<file path="config.mk">
export PLATFORM = asap7
export DESIGN_NAME = fc1_timestep_sched
export DESIGN_NICKNAME = d
export VERILOG_FILES = /design/src/rtl/fc1_sched_pkg.sv /design/src/rtl/fc1_sched_perf_cnt.sv /design/src/rtl/fc1_timestep_sched.sv
export SDC_FILE = /design/constraint.sdc
export NUM_CORES = 1
export LEC_CHECK = 0
export ABC_AREA = 0
export BUFFER_PORTS_ARGS = -buffer_cell BUFx3_ASAP7_75t_R
export CAP_MARGIN = 0
export CORE_MARGIN = 2
export CORE_UTILIZATION = 57
export CORNER = TC
export DETAILED_ROUTE_END_ITERATION = 16
export GPL_TIMING_DRIVEN = 0
export PLACE_DENSITY = 0.86
export SETUP_SLACK_MARGIN = 2.0
export SYNTH_ARGS = -nofsm -noshare
export SYNTH_HDL_FRONTEND = slang
export SYNTH_HIERARCHICAL = 1
export SYNTH_MINIMUM_KEEP_SIZE = 0
export SYNTH_SLANG_ARGS = --single-unit
</file>
<file path="constraint.sdc">
# times in ps, capacitances in fF
create_clock -name ap_clk -period 450 [get_ports ap_clk]
set_clock_uncertainty 20 [all_clocks]
set_input_delay 90 -clock ap_clk [delete_from_list [all_inputs] [get_ports ap_clk]]
set_output_delay 90 -clock ap_clk [all_outputs]
set_load 2 [all_outputs]
</file>
<file path="src/rtl/fc1_sched_pkg.sv">
// Shared types and helpers for the fc1 timestep scheduler.
package fc1_sched_pkg;

  typedef enum logic [1:0] {
    StIdle,
    StIssue,
    StDrain,
    StDone
  } sched_state_e;

  // Highest number of kernel starts that may be outstanding at once.
  localparam int unsigned MaxOutLimit = 3;

  function automatic bit max_out_legal(input int unsigned max_out);
    return (max_out >= 1) && (max_out <= MaxOutLimit);
  endfunction

  function automatic int unsigned sat_steps(input int unsigned cfg, input int unsigned max_steps);
    return (cfg > max_steps) ? max_steps : cfg;
  endfunction

endpackage

</file>
<file path="src/rtl/fc1_sched_perf_cnt.sv">
// Saturating counter pair for scheduler performance monitoring.
// Only built when FC1_SCHED_PERF_EN is defined.
`ifdef FC1_SCHED_PERF_EN
module fc1_sched_perf_cnt #(
  parameter int unsigned W = 32
) (
  input  logic         clk,
  input  logic         rst_n,
  input  logic         clr,
  input  logic         inc_a,
  input  logic         inc_b,
  output logic [W-1:0] cnt_a,
  output logic [W-1:0] cnt_b
);

  logic [W-1:0] cnt_a_q, cnt_b_q;

  always_ff @(posedge clk) begin
    if (!rst_n) begin
      cnt_a_q <= '0;
      cnt_b_q <= '0;
    end else if (clr) begin
      cnt_a_q <= '0;
      cnt_b_q <= '0;
    end else begin
      if (inc_a && (cnt_a_q != '1)) cnt_a_q <= cnt_a_q + 1'b1;
      if (inc_b && (cnt_b_q != '1)) cnt_b_q <= cnt_b_q + 1'b1;
    end
  end

  assign cnt_a = cnt_a_q;
  assign cnt_b = cnt_b_q;

endmodule
`endif

</file>
<file path="src/rtl/fc1_timestep_sched.sv">
// Drives the fc1 MVAU kernel (ap_ctrl_chain) once per SNN timestep of a frame.
// FC1_SCHED_PERF_EN adds perf_cycles / perf_stall counters.
module fc1_timestep_sched
  import fc1_sched_pkg::*;
#(
  parameter int unsigned NUM_STEPS = 8,
  parameter int unsigned STEP_W    = $clog2(NUM_STEPS + 1),
  parameter int unsigned MAX_OUT   = 2
`ifdef FC1_SCHED_PERF_EN
  ,
  parameter int unsigned CYC_W     = 32
`endif
) (
  input  logic              ap_clk,
  input  logic              ap_rst_n,
  input  logic              frame_req,
  output logic              frame_ack,
  input  logic [STEP_W-1:0] steps_cfg,
  input  logic              abort,
  output logic              mvau_ap_start,
  input  logic              mvau_ap_ready,
  input  logic              mvau_ap_done,
  output logic              mvau_ap_continue,
  output logic [STEP_W-1:0] step_idx,
  output logic              step_last,
  output logic              busy,
  output logic              frame_done,
  output logic              frame_aborted
`ifdef FC1_SCHED_PERF_EN
  ,
  output logic [CYC_W-1:0]  perf_cycles,
  output logic [CYC_W-1:0]  perf_stall
`endif
);

  localparam logic [STEP_W:0] MaxOutW = (STEP_W + 1)'(MAX_OUT);

  sched_state_e      state_q, state_d;
  logic [STEP_W-1:0] steps_q, steps_d;
  logic [STEP_W-1:0] iss_q, iss_d;
  logic [STEP_W-1:0] cmp_q, cmp_d;
  logic              start_q, start_d;
  logic              aborted_q, aborted_d;
  logic              hs, done_ok, abort_any;
  logic [STEP_W:0]   in_flight;

  assign hs               = start_q & mvau_ap_ready;
  assign mvau_ap_continue = (state_q == StIssue) || (state_q == StDrain);
  // A done with nothing outstanding cannot belong to any start we issued.
  assign done_ok          = mvau_ap_done & mvau_ap_continue & (cmp_q != iss_q);
  assign abort_any        = abort | aborted_q;

  always_comb begin
    state_d   = state_q;
    steps_d   = steps_q;
    iss_d     = iss_q;
    cmp_d     = cmp_q;
    aborted_d = aborted_q;
    start_d   = 1'b0;
    frame_ack = 1'b0;
    if (hs)      iss_d = iss_q + 1'b1;
    if (done_ok) cmp_d = cmp_q + 1'b1;
    in_flight = {1'b0, iss_d} - {1'b0, cmp_d};

    unique case (state_q)
      StIdle: begin
        frame_ack = frame_req;
        if (frame_req) begin
          steps_d   = STEP_W'(sat_steps(32'(steps_cfg), NUM_STEPS));
          iss_d     = '0;
          cmp_d     = '0;
          aborted_d = 1'b0;
          state_d   = (steps_d == '0) ? StDone : StIssue;
        end
      end
      StIssue: begin
        aborted_d = aborted_q | abort;
        // A pending start is never withdrawn, even by abort.
        if (start_q && !mvau_ap_ready) begin
          start_d = 1'b1;
        end else begin
          start_d = (iss_d < steps_q) && (in_flight < MaxOutW) && !abort_any;
        end
        if ((iss_d == steps_q) || (abort_any && !start_d)) state_d = StDrain;
      end
      StDrain: begin
        if (cmp_d == iss_q) state_d = StDone;
      end
      StDone: begin
        state_d = StIdle;
      end
      default: begin
        state_d = StIdle;
      end
    endcase
  end

  always_ff @(posedge ap_clk) begin
    if (!ap_rst_n) begin
      state_q   <= StIdle;
      steps_q   <= '0;
      iss_q     <= '0;
      cmp_q     <= '0;
      start_q   <= 1'b0;
      aborted_q <= 1'b0;
    end else begin
      state_q   <= state_d;
      steps_q   <= steps_d;
      iss_q     <= iss_d;
      cmp_q     <= cmp_d;
      start_q   <= start_d;
      aborted_q <= aborted_d;
    end
  end

  assign mvau_ap_start = start_q;
  assign step_idx      = iss_q;
  assign step_last     = start_q && (iss_q == (steps_q - 1'b1));
  assign busy          = (state_q != StIdle);
  assign frame_done    = (state_q == StDone);
  assign frame_aborted = (state_q == StDone) && aborted_q;

`ifdef FC1_SCHED_PERF_EN
  fc1_sched_perf_cnt #(
    .W (CYC_W)
  ) u_perf_cnt (
    .clk   (ap_clk),
    .rst_n (ap_rst_n),
    .clr   (frame_ack),
    .inc_a (busy),
    .inc_b (mvau_ap_start & ~mvau_ap_ready),
    .cnt_a (perf_cycles),
    .cnt_b (perf_stall)
  );
`endif

`ifndef SYNTHESIS
  always_ff @(posedge ap_clk) begin
    if (ap_rst_n) begin
      a_max_out_legal: assert (max_out_legal(MAX_OUT));
      a_done_without_start: assert (!(mvau_ap_done && mvau_ap_continue && (cmp_q == iss_q)));
    end
  end
`endif

endmodule

</file>
======== Yosys cells after proc, flatten, opt, wreduce, memory -nomap -nowiden ========
Index checks and enable logic that the tools add are counted.
cells by class
  bitwise gates (word level) .............. 4
  reduce and logical (&&, ||, !) cells .... 19
  add/subtract/negate cells ............... 4
  $lt $le $gt $ge ......................... 3
  multiplexer cells ....................... 17
  eq/ne operators ......................... 10
operators with widths
  operator                                                     number
  2-to-1 mux 4 bit                                             7
  equality test 4 bit                                          3
  adder 4 x 1 -> 4 bit (second input constant)                 2
  2-to-1 mux 2 bit                                             4
  case mux 2 bit (4 select lines)                              1
  logical AND 1 bit                                            6
  AND reduction 2 bit                                          3
  less-than comparator 5 x 2 -> 1 bit (second input constant)  1
  subtractor 4 x 4 -> 5 bit                                    1
  equality test 2 bit (second input constant)                  2
  greater-than comparator 4 bit (second input constant)        1
  zero test 4 bit                                              1
  less-than comparator 4 bit                                   1
  2-to-1 mux 1 bit                                             4
  != test 2 x 1 -> 1 bit (second input constant)               2
  != test 4 bit                                                1
  nonzero test 2 bit                                           2
  subtractor 4 x 1 -> 4 bit (second input constant)            1
  AND 1 bit                                                    3
  zero test 1 bit                                              3
  AND reduction 3 bit                                          1
  equality test 2 x 1 -> 1 bit (second input constant)         1
  zero test 2 bit                                              1
  logical OR 1 bit                                             2
  other kinds (3)                                              3
storage, ports and cells
  output and inout bits ................... 11
  bits in registers ....................... 16
  input port bits ......................... 10

======== Longest topological paths before layout ========
Gate-level depths: netlist (run 1).
  depth after elaboration ................. 16
  depth in mapped cells ................... 8

======== Worst setup path after synthesis (run 1) ========
Ideal clock, no wire load.
  path type ............................... register -> register
  from .................................... reg cmp_q[1]
  to ...................................... reg state_q[0]
  arrival time ............................ 309.5 ps
  library setup time ...................... 20.0 ps
  buffers on the path ..................... 0
  stages on the path, launching flop included .. 8
  slack ................................... 100.5 ps
  path through ............................ DFFHQNx1 XOR2x2 OR4x2 NAND3x1 XNOR2x2 XNOR2x1 AND5x1 OA31x2
on the way
  word-level cells in the longest chain between the ends .. 14
  elaborated cells on any way between the ends .. 17
  classes of those cells .................. 2 x add/sub; 1 x order compare; 4 x eq/ne; 3 x mux; 1 x bitwise; 6 x reduce/logical
RTL lines
  what                                                                          line                       RTL
  from (decl)                                                                   fc1_timestep_sched.sv:41   logic [STEP_W-1:0] cmp_q, cmp_d;
  from (signal assigned)                                                        fc1_timestep_sched.sv:110  cmp_q <= cmp_d;
  parallel branches: the longest is 2 deep, another holds adder 4 x 1 -> 4 bit  --
  2-to-1 mux 4 bit (*)                                                          fc1_timestep_sched.sv:62   if (done_ok) cmp_d = cmp_q + 1'b1;
  subtractor 4 x 4 -> 5 bit                                                     fc1_timestep_sched.sv:63   in_flight = {1'b0, iss_d} - {1'b0, cmp_d};
  less-than comparator 5 x 2 -> 1 bit                                           fc1_timestep_sched.sv:82   start_d = (iss_d < steps_q) && (in_flight < MaxOutW) && !abort_any;
  logical AND 1 bit (2 in a row)                                                fc1_timestep_sched.sv:82
  2-to-1 mux 1 bit                                                              fc1_timestep_sched.sv:79   if (start_q && !mvau_ap_ready) begin
  2-to-1 mux 1 bit                                                              fc1_timestep_sched.sv:65   unique case (state_q)
  zero test 1 bit                                                               fc1_timestep_sched.sv:84   if ((iss_d == steps_q) || (abort_any && !start_d)) state_d = StDrain;
  logical AND 1 bit                                                             fc1_timestep_sched.sv:84
  logical OR 1 bit                                                              fc1_timestep_sched.sv:84
  != test 2 x 1 -> 1 bit (no line)                                              --
  AND reduction 3 bit (no line) (*)                                             --
  to (signal assigned)                                                          fc1_timestep_sched.sv:100  state_q <= StIdle;
  to (signal assigned)                                                          fc1_timestep_sched.sv:107  state_q <= state_d;
  to (decl)                                                                     fc1_timestep_sched.sv:38   sched_state_e state_q, state_d;
Mark *: on every way between the ends. The select of a mux whose other input is x is not followed.
A chain may end at the register's enable or synchronous reset.

======== Worst setup path after layout (run 1) ========
  from .................................... reg steps_q[0]
  to ...................................... out step_last
on the way
  word-level cells in the longest chain between the ends .. 3
RTL lines
  what                       line                       RTL
  from (decl)                fc1_timestep_sched.sv:39   logic [STEP_W-1:0] steps_q, steps_d;
  from (signal assigned)     fc1_timestep_sched.sv:108  steps_q <= steps_d;
  subtractor 4 x 1 -> 4 bit  fc1_timestep_sched.sv:118  assign step_last = start_q && (iss_q == (steps_q - 1'b1));
  equality test 4 bit        fc1_timestep_sched.sv:118
  logical AND 1 bit          fc1_timestep_sched.sv:118
  to (decl)                  fc1_timestep_sched.sv:25   output logic step_last,
No other way between the ends.

==> out/qor.yml, run 1 <==
status:
  outcome: "complete, no violations"
synthesis:
  synth_seq_cells: 16
  yosysUniqueCellTypes: 41
  async_reset_ff_share_pct: 0
  yosysSeqAreaShare_pct: 24.63
  synthCells: 149
  synth_top_flop_cell: "DFFHQNx1"
  yosysTopAreaCellShare_pct: 24.63
  netlist_area_um2: 18.94
  syn-num-nets: 159
  avgSynthCellArea_um2: 0.1271
  yosysWarnings: 32
  yosys-top-cells-area: "DFFHQNx1, XNOR2x2, INVx1, AND2x2, XOR2x2"
  yosysTopAreaCell: "DFFHQNx1"
timing:
  period_share_pct: 84.47
  finalSetupTns_ps: 0
  setup_viol_count_final: 0
  drv_slew: 0
  tightest_slew_ps: 64.33
  rsz0062_at_grt: "no"
  fin_crit_ps: 380.1
  hold_viol_final: 0
  slew_headroom_pct: 79.90
  fin_ws_ps: 69.87
  max_freq_ghz: 2.631
cts:
  clock_latency_ps: 45
  cts_tree: "done"
  h-tree-depth: 1
  clockBufferDepth: 2
  path_clk_slew_ps: 30
  cts_hold_buf: 0
  clock_sinks: 16
  post_cts_resized: 0
  postCtsSetupBuffers: 0
  numCtsBuffers: 3
  ctsRootBufferMaster: "BUFx2"
grt:
  grt_usage_pct: 5.049
  grt_overflow: 0
  grt_start_max_net_pins: 11
  grt_pass1_vias: 1429
  grt_pass1_wl_um: 642
placed_design:
  post_dp_cell_area_um2: 21.77
  place_congestion: 0.4890
  dp_slack_ps: 76.05
  port_buffers: 19
  dp.cells: 208
  dp_hpwl_um: 323.6
route:
  m2Wirelength_um: 136
  detail_route.iter0.violations: 27
  drc: 0
  antenna_left: 0
  wl_um: 388
  num_vias: 1415
  top_layer: "M5"
  wl_per_cell_um: 1.830
  wl_m3_um: 207
  vias_per_cell: 6.675
  dr.pass1.iters: 4
  wl_m4_um: 28
worst_setup_path:
  crit_slowest_cell: "DFFHQNx1"
  critical-path-max-stage-delay_ps: 53
  cp.arrival_ps: 270
  end_kind: "primary output"
  path_cells: "BUFx2 -> NAND2x1 -> XNOR2x2 -> AO21x1 -> NAND2x1 -> AOI211x1 -> BUFx3"
  criticalPathCategory: "reg2out"
  r2r_slack_ps: 83
  crit_path_frequent_cell: "NAND2x1"
  rr_endpoint: "state_q[0]"
  reg2reg_depth: 7
  required_ps: 340
  r2r_start: "step_idx[1]"
  crit_path_max_fanout: 6
  cp-start-kind: "flip-flop"
cells_and_area:
  final_nets: 183
  syn2layout_area_growth_pct: 16.71
  final_cells: 212
  multiInputGateArea_um2: 12.76
  fillers: 176
  final_common_cell: "INVx1"
  layout_common_cells: "INVx1, BUFx3, DFFHQNx1"
  drive_gt1_share_pct: 42.44
  antenna_cells: 0
  register_area_um2: 4.666
  finish.instance_area_um2: 22.10
floorplanning:
  dieArea_um2: 95.34
  core_um2: 30.62
  rows: 20
  start_util_pct: 61.86
  ios: 21
  die_h_um: 9.764
  die_w_um: 9.764
power:
  swShare_pct: 30.79
  power_frac_clock_pct: 24.4
  powerDensity_nw_per_um2: 4652
  seqPwrFrac_pct: 45.5
  leakage_uw: 0.02237
  max-vdd-ir-drop_mv: 4.084
  p_switching_uw: 31.66
  pwr-share-comb_pct: 30.2
  internal_power_uw: 71.14
run:
  drv_cap: 0
min_path:
  min_path_type: "in2reg"
  min_path_cells: 2
  hp-start: "steps_cfg[1]"
  min_delay_worst_endpoint: "steps_q[1]"
worst max-delay path: cells and delay by family (launching register included):
| kind | cells | cell delay (ps) |
|---|---|---|
| buffers and inverters | 2 | 54 |
| DFF | 1 | 53 |
| xor gates and xnor gates | 1 | 39 |
| AOI/OAI and AO/OA | 2 | 41 |
| and+or+nand+nor | 2 | 37 |
kinds of logic after synthesis:
| group | synth area share, % |
|---|---|
| adder cells (fa/ha/maj) | 0.6928 |
| XOR/XNOR | 15.47 |
| AO/OA/AOI/OAI | 22.17 |
| AND/OR/NAND/NOR | 29.02 |
| buffers and inverters | 8.006 |
| flip-flops | 24.63 |
registers in the layout, indices dropped and copies added, names as in the netlist:
name / count
steps_q: 4
mvau_ap_start: 1
cmp_q: 4
aborted_q: 1
step_idx: 4
state_q: 2
area by class of cell:
type / instances / area share (%)
Multi-Input combinational cell: 105 / 57.72
Sequential cell: 16 / 21.11
Timing Repair Buffer: 19 / 7.520
Tap cell: 40 / 5.277
Inverter: 24 / 4.881
Buffer: 4 / 1.979
Clock buffer: 4 / 1.517
through the flow:
step | util, % | hold slack [ps] | total power, uW
floorplan | - | 58.46 | 71.76
global placement | 71.10 | 61.65 | 78.77
finish | 72.19 | 40.92 | 102.8
global route | 72.19 | 38.25 | 105.6
CTS | 72.19 | 41.08 | 102.8
detailed placement | 71.10 | 62.59 | 79.64
Yosys cell counts, drive strengths merged (3+ instances only):
library cell,instances
OR3,5
XOR2,6
OR4,3
OA21,6
AND5,3
AND3,9
AO32,5
DFFHQN,16
INV,24
AOI21,6
XNOR2,12
NOR2,5
BUF,4
AO21,4
NAND2,8
OR5,5
AND2,11
layer usage:
metal / vias up / track usage (%)
M5: 0 / 1.727
M4: 21 / 1.914
M1: 563 / -
M2: 762 / 9.285
M6: 0 / 0
M7: - / 0
M3: 69 / 11.34
power groups by stage:
stage | combinational, uW | clock, uW | sequential [uW]
2_1_floorplan | 23.4 | 0 | 48.4
3_3_place_gp | 30.2 | 0 | 48.6
3_5_place_dp | 31.0 | 0 | 48.6
4_1_cts | 31.1 | 24.9 | 46.8
5_1_grt | 32.4 | 26.4 | 46.9
6_report | 31.0 | 25.0 | 46.8
worst max path at each step:
| stage | from | to | slack [ps] |
|---|---|---|---|
| 3_5_place_dp | mvau_ap_ready | state_q[1] | 76 |
| 4_1_cts | steps_q[0] | step_last | 71 |
| 5_1_grt | steps_q[0] | step_last | 59 |
| 3_3_place_gp | mvau_ap_ready | state_q[1] | 79 |
| 2_1_floorplan | cmp_q[1] | state_q[0] | 101 |
| 6_report | steps_q[0] | step_last | 70 |
(Power assumes the default switching activity.)
==> inputs of run 2 (changes only) <==
--- a/config.mk
+++ b/config.mk
@@ -9,11 +9,11 @@
 export BUFFER_PORTS_ARGS = -buffer_cell BUFx3_ASAP7_75t_R
 export CAP_MARGIN = 0
 export CORE_MARGIN = 2
-export CORE_UTILIZATION = 57
+export CORE_UTILIZATION = 52
 export CORNER = TC
 export DETAILED_ROUTE_END_ITERATION = 16
 export GPL_TIMING_DRIVEN = 0
-export PLACE_DENSITY = 0.86
+export PLACE_DENSITY = 0.83
 export SETUP_SLACK_MARGIN = 2.0
 export SYNTH_ARGS = -nofsm -noshare
 export SYNTH_HDL_FRONTEND = slang
==> constraint.sdc (replaced) <==
# times in ps, capacitances in fF
create_clock -name ap_clk -period 315 [get_ports ap_clk]
set_clock_uncertainty 20 [all_clocks]
set_input_delay 63 -clock ap_clk [delete_from_list [all_inputs] [get_ports ap_clk]]
set_output_delay 63 -clock ap_clk [all_outputs]
set_load 2 [all_outputs]
==> run 2 against run 1 <==
Effect of this change: the flow now finishes with violations (negative setup slack); sequential share of layout area down 1.2 points; total power grew 44%; worst setup slack got worse by 95 ps; final cell count grew 7.1%; largest power group unchanged.
==> out/qor.yml, run 2 (synthesis gave the netlist of run 1 again) <==
timing:
  fin_crit_ps: 340.5
  slew_headroom_pct: 82.12
  tightest_slew_ps: 57.21
  rsz0062_at_grt: "yes"
  fin_ws_ps: -25.51
  hold_viol_final: 0
  setup_viol_count_final: 4
  drv_slew: 0
  max_freq_ghz: 2.937
  period_share_pct: 108.1
route:
  drc: 0
  detail_route.iter0.violations: 26
  wl_um: 393
  dr.pass1.iters: 3
  wl_per_cell_um: 1.731
  vias_per_cell: 6.520
  antenna_left: 0
  num_vias: 1480
cells_and_area:
  syn2layout_area_growth_pct: 24.71
  final_nets: 196
  drive_gt1_share_pct: 50.27
  final_common_cell: "BUFx3"
  layout_common_cells: "BUFx3, INVx1, DFFHQNx1"
  register_area_um2: 4.695
  finish.instance_area_um2: 23.62
  multiInputGateArea_um2: 12.87
  fillers: 170
  antenna_cells: 0
worst_setup_path:
  required_ps: 330
  crit_path_max_fanout: 5
  end_kind: "flip-flop"
  cp.arrival_ps: 355
  cp-start-kind: "flip-flop"
  criticalPathCategory: "reg2reg"
power:
  powerDensity_nw_per_um2: 6290
  pwr-share-comb_pct: 30.7
  seqPwrFrac_pct: 45.0
  swShare_pct: 30.87
  finalPower_uw: 148.6
  internal_power_uw: 102.7
  max-vdd-ir-drop_mv: 2.161
  power_frac_clock_pct: 24.2
  p_switching_uw: 45.86
  leakage_uw: 0.02585
grt:
  grt_usage_pct: 4.943
  grt_overflow: 0
  grt_pass1_wl_um: 651
  grt_start_max_net_pins: 11
  grt_pass1_vias: 1445
cts:
  clock_sinks: 16
  clockBufferDepth: 2
  numCtsBuffers: 3
  path_clk_slew_ps: 31
  cts_tree: "done"
  ctsRootBufferMaster: "BUFx2"
  h-tree-depth: 1
  cts_hold_buf: 0
  clock_latency_ps: 45
min_path:
  min_path_type: "in2reg"
placed_design:
  port_buffers: 19
  post_dp_cell_area_um2: 21.86
  dp_hpwl_um: 316.4
  place_congestion: 0.4925
  dp_slack_ps: -46.16
status:
  failed_checks: "negative setup slack"
  outcome: "complete, but fails checks"
floorplanning:
  core_um2: 33.68
  die_w_um: 10.04
  dieArea_um2: 100.7
  rows: 21
  ios: 21
  start_util_pct: 56.23
  die_h_um: 10.04
run:
  drv_cap: 0
==> run 2: cell count changes in the layout (fill, tap and decap cells not counted), sizes merged <==
cell / previous run / this run
BUF: 27 / 40
==> run 2: cell type report <==
type	instances	share of cell area (%)
multi-input cells	105	54.51
flip-flops and latches	16	19.88
repair buffers	32	12.10
well taps	42	5.185
inverters	24	4.753
plain buffers	4	2.160
clock buffers	4	1.420
==> run 2: power by group through the flow <==
stage | Clock [uW] | Sequential (uW) | Combinational [uW]
after floorplan | 0 | 69.2 | 33.4
after global placement | 0 | 69.4 | 43.2
after detailed placement | 0 | 69.5 | 43.8
after CTS | 36.0 | 67.0 | 45.6
after global routing | 38.1 | 67.2 | 47.7
final | 36.0 | 66.9 | 45.6
==> run 2: worst paths after layout <==
kind                                   start             to  slack, ps  depth (start not counted)
worst min-delay path            steps_cfg[2]     steps_q[2]         14                          2
worst min register to register    state_q[0]     state_q[1]         62                          3
worst max register to register   step_idx[0]  mvau_ap_start        -26                          7
worst max-delay path             step_idx[0]  mvau_ap_start        -26                          7
==> run 2: worst max-delay path, stage by stage, from the launching register on <==
cell	delay [ps]
DFFHQNx2	73
XOR2x2	32
OR4x2	58
AND2x4	30
XNOR2x2	35
AO211x2	29
AND4x1	27
AO32x1	26
==> run 2: repair_timing <==
action | CTS | global route
resized for setup | 6 | 1
setup buffers | 12 | 1
pin swaps | 11 | 10
endpoints found under the setup margin | 5 | 5
==> run 2: layer usage <==
layer	up-vias	wire length (um)	global-route usage (%)
M1	590	-	-
M2	790	136	10.10
M7	-	0	0
M6	0	0	0
M4	15	44	1.903
M3	85	202	10.58
M5	0	10	1.249
==> run 2: metrics by stage <==
step / std cells / utilization, % / hold slack [ps] / TNS, ps
floorplan: 149 / - / 49.95 / -70.75
global placement: 210 / 64.89 / 61.35 / -110.7
detailed placement: 210 / 64.89 / 62.40 / -114.6
CTS: 226 / 69.83 / 13.28 / -95.81
global route: 227 / 70.13 / 9.781 / -119.7
finish: 227 / 70.13 / 13.65 / -95.08
==> inputs of run 3 (changes only) <==
--- a/constraint.sdc
+++ b/constraint.sdc
@@ -3,4 +3,4 @@
 set_clock_uncertainty 20 [all_clocks]
 set_input_delay 63 -clock ap_clk [delete_from_list [all_inputs] [get_ports ap_clk]]
 set_output_delay 63 -clock ap_clk [all_outputs]
-set_load 2 [all_outputs]
+set_load 0.5 [all_outputs]
==> run 3 against run 2 <==
Effect of this change: the run still ends with negative setup slack unresolved; worst hold slack got worse by 0.76 ps; worst setup slack got worse by 5.4 ps; count of clock-buffer cells in the layout did not move; utilization shrank 0.43 points; sequential share of layout area up 0.12 points; final area is 0.62% lower; combinational power is 5.5% lower; via count is 0.41% higher; critical path depth unchanged; global-route usage hardly changed; total power down 1.5%; critical endpoint is now state_q[0].
==> out/qor.yml, run 3 (synthesis gave the netlist of run 1 again) <==
worst_setup_path:
  path_cells: "INVx1 -> AND5x1 -> XNOR2x2 -> XNOR2x2 -> OR5x1 -> AND4x2 -> OA31x2"
  crit_path_frequent_cell: "XNOR2x2"
  critical-path-max-stage-delay_ps: 73
  reg2reg_depth: 7
  criticalPathCategory: "reg2reg"
  r2r_start: "step_idx[1]"
  rr_endpoint: "state_q[0]"
  crit_path_max_fanout: 7
  end_kind: "flip-flop"
  cp-start-kind: "flip-flop"
  cp.arrival_ps: 361
  crit_slowest_cell: "DFFHQNx1"
  required_ps: 330
  r2r_slack_ps: -31
timing:
  finalSetupTns_ps: -114.6
  tightest_slew_ps: 56.89
  rsz0062_at_grt: "yes"
  hold_viol_final: 0
  fin_crit_ps: 345.9
  fin_ws_ps: -30.93
  slew_headroom_pct: 82.22
  drv_slew: 0
  max_freq_ghz: 2.891
  setup_viol_count_final: 4
  period_share_pct: 109.8
route:
  num_vias: 1486
  dr.pass1.iters: 3
  wl_m4_um: 39
  wl_m3_um: 202
  m2Wirelength_um: 139
  drc: 0
  vias_per_cell: 6.546
  detail_route.iter0.violations: 48
  wl_um: 401
  wl_per_cell_um: 1.767
  antenna_left: 0
cts:
  path_clk_slew_ps: 31
  clock_latency_ps: 45
  clock_sinks: 16
  ctsRootBufferMaster: "BUFx2"
  h-tree-depth: 1
  clockBufferDepth: 2
  cts_tree: "done"
  numCtsBuffers: 3
  cts_hold_buf: 0
run:
  drv_cap: 0
cells_and_area:
  antenna_cells: 0
  final_util_pct: 69.70
  final_common_cell: "BUFx3"
  layout_common_cells: "BUFx3, INVx1, DFFHQNx1"
  syn2layout_area_growth_pct: 23.94
  drive_gt1_share_pct: 49.19
  final_nets: 196
placed_design:
  place_congestion: 0.4985
  dp_hpwl_um: 322.8
  port_buffers: 19
power:
  powerDensity_nw_per_um2: 6232
  max-vdd-ir-drop_mv: 2.021
  leakage_uw: 0.02539
  finalPower_uw: 146.3
floorplanning:
  ios: 21
  die_w_um: 10.04
  rows: 21
  core_um2: 33.68
  dieArea_um2: 100.7
  start_util_pct: 56.23
  die_h_um: 10.04
grt:
  grt_overflow: 0
  grt_start_max_net_pins: 11
  grt_pass1_wl_um: 652
  grt_usage_pct: 4.971
  grt_pass1_vias: 1416
min_path:
  min_path_type: "in2reg"
  min_path_cells: 2
  min_delay_worst_endpoint: "steps_q[2]"
  hp-start: "steps_cfg[2]"
status:
  outcome: "complete, but fails checks"
  failed_checks: "negative setup slack"
==> run 3: cell count changes in the layout (fill, tap and decap cells not counted) <==
cell,before,now
BUFx3,31,33
BUFx6f,4,2
INVx1,19,21
INVx2,5,3
==> run 3: layer usage <==
metal  global-route usage [%]  vias up  part of all wire [%]
M1                          -      589                     -
M2                      10.06      784                    35
M3                      10.24       94                    50
M4                      1.984       19                   9.7
M5                      1.833        0                   5.0
M6                          0        0                     0
M7                          0        -                     0
==> run 3: where the power goes <==
group | internal (uW) | leakage [uW] | switching, uW
registers | 64.0 | 0.00364 | 2.90
clock network | 15.6 | 0.000341 | 20.7
logic | 22.5 | 0.0214 | 20.6
total | 102 | 0.0254 | 44.2
==> run 3: worst max-delay path by stage <==
stage,start,end,slack [ps],cells after the start
after floorplan,step_idx[3],state_q[0],-33,7
after detailed placement,step_idx[3],state_q[0],-50,7
after global routing,step_idx[1],state_q[0],-37,7
final,step_idx[1],state_q[0],-31,7
after CTS,step_idx[1],state_q[0],-30,7
after global placement,step_idx[3],state_q[0],-46,7
==> run 3: critical path: cells and delay by family, from the launching register on <==
family | cells | cell delay [ps]
buf+inv | 1 | 27
simple gates | 3 | 105
compound gates | 1 | 28
xor+xnor | 2 | 80
flops | 1 | 73
==> run 3: per-stage QoR <==
stage	cells	hold slack, ps	instance area (um^2)	worst slack (ps)
floorplan	149	49.95	18.95	-33.22
global placement	210	61.42	21.84	-45.82
detailed placement	210	63.37	21.84	-50.30
CTS	222	12.95	23.04	-30.28
global route	227	10.49	23.47	-36.61
finish	227	12.89	23.47	-30.93
==> run 3: what timing repair did <==
action	4_1_cts	5_1_grt
setup buffers	8	5
endpoints found under the setup margin	5	4
pin swaps	8	7
gates resized for setup	5	0
==> run 3: layout make-up <==
type	count	area, um^2
timing repair buffer	32	2.799
sequential	16	4.695
tap	42	1.225
multi-input combinational	105	12.87
clock buffer	4	0.3353
inverter	24	1.094
buffer	4	0.4520
fill	176	10.21
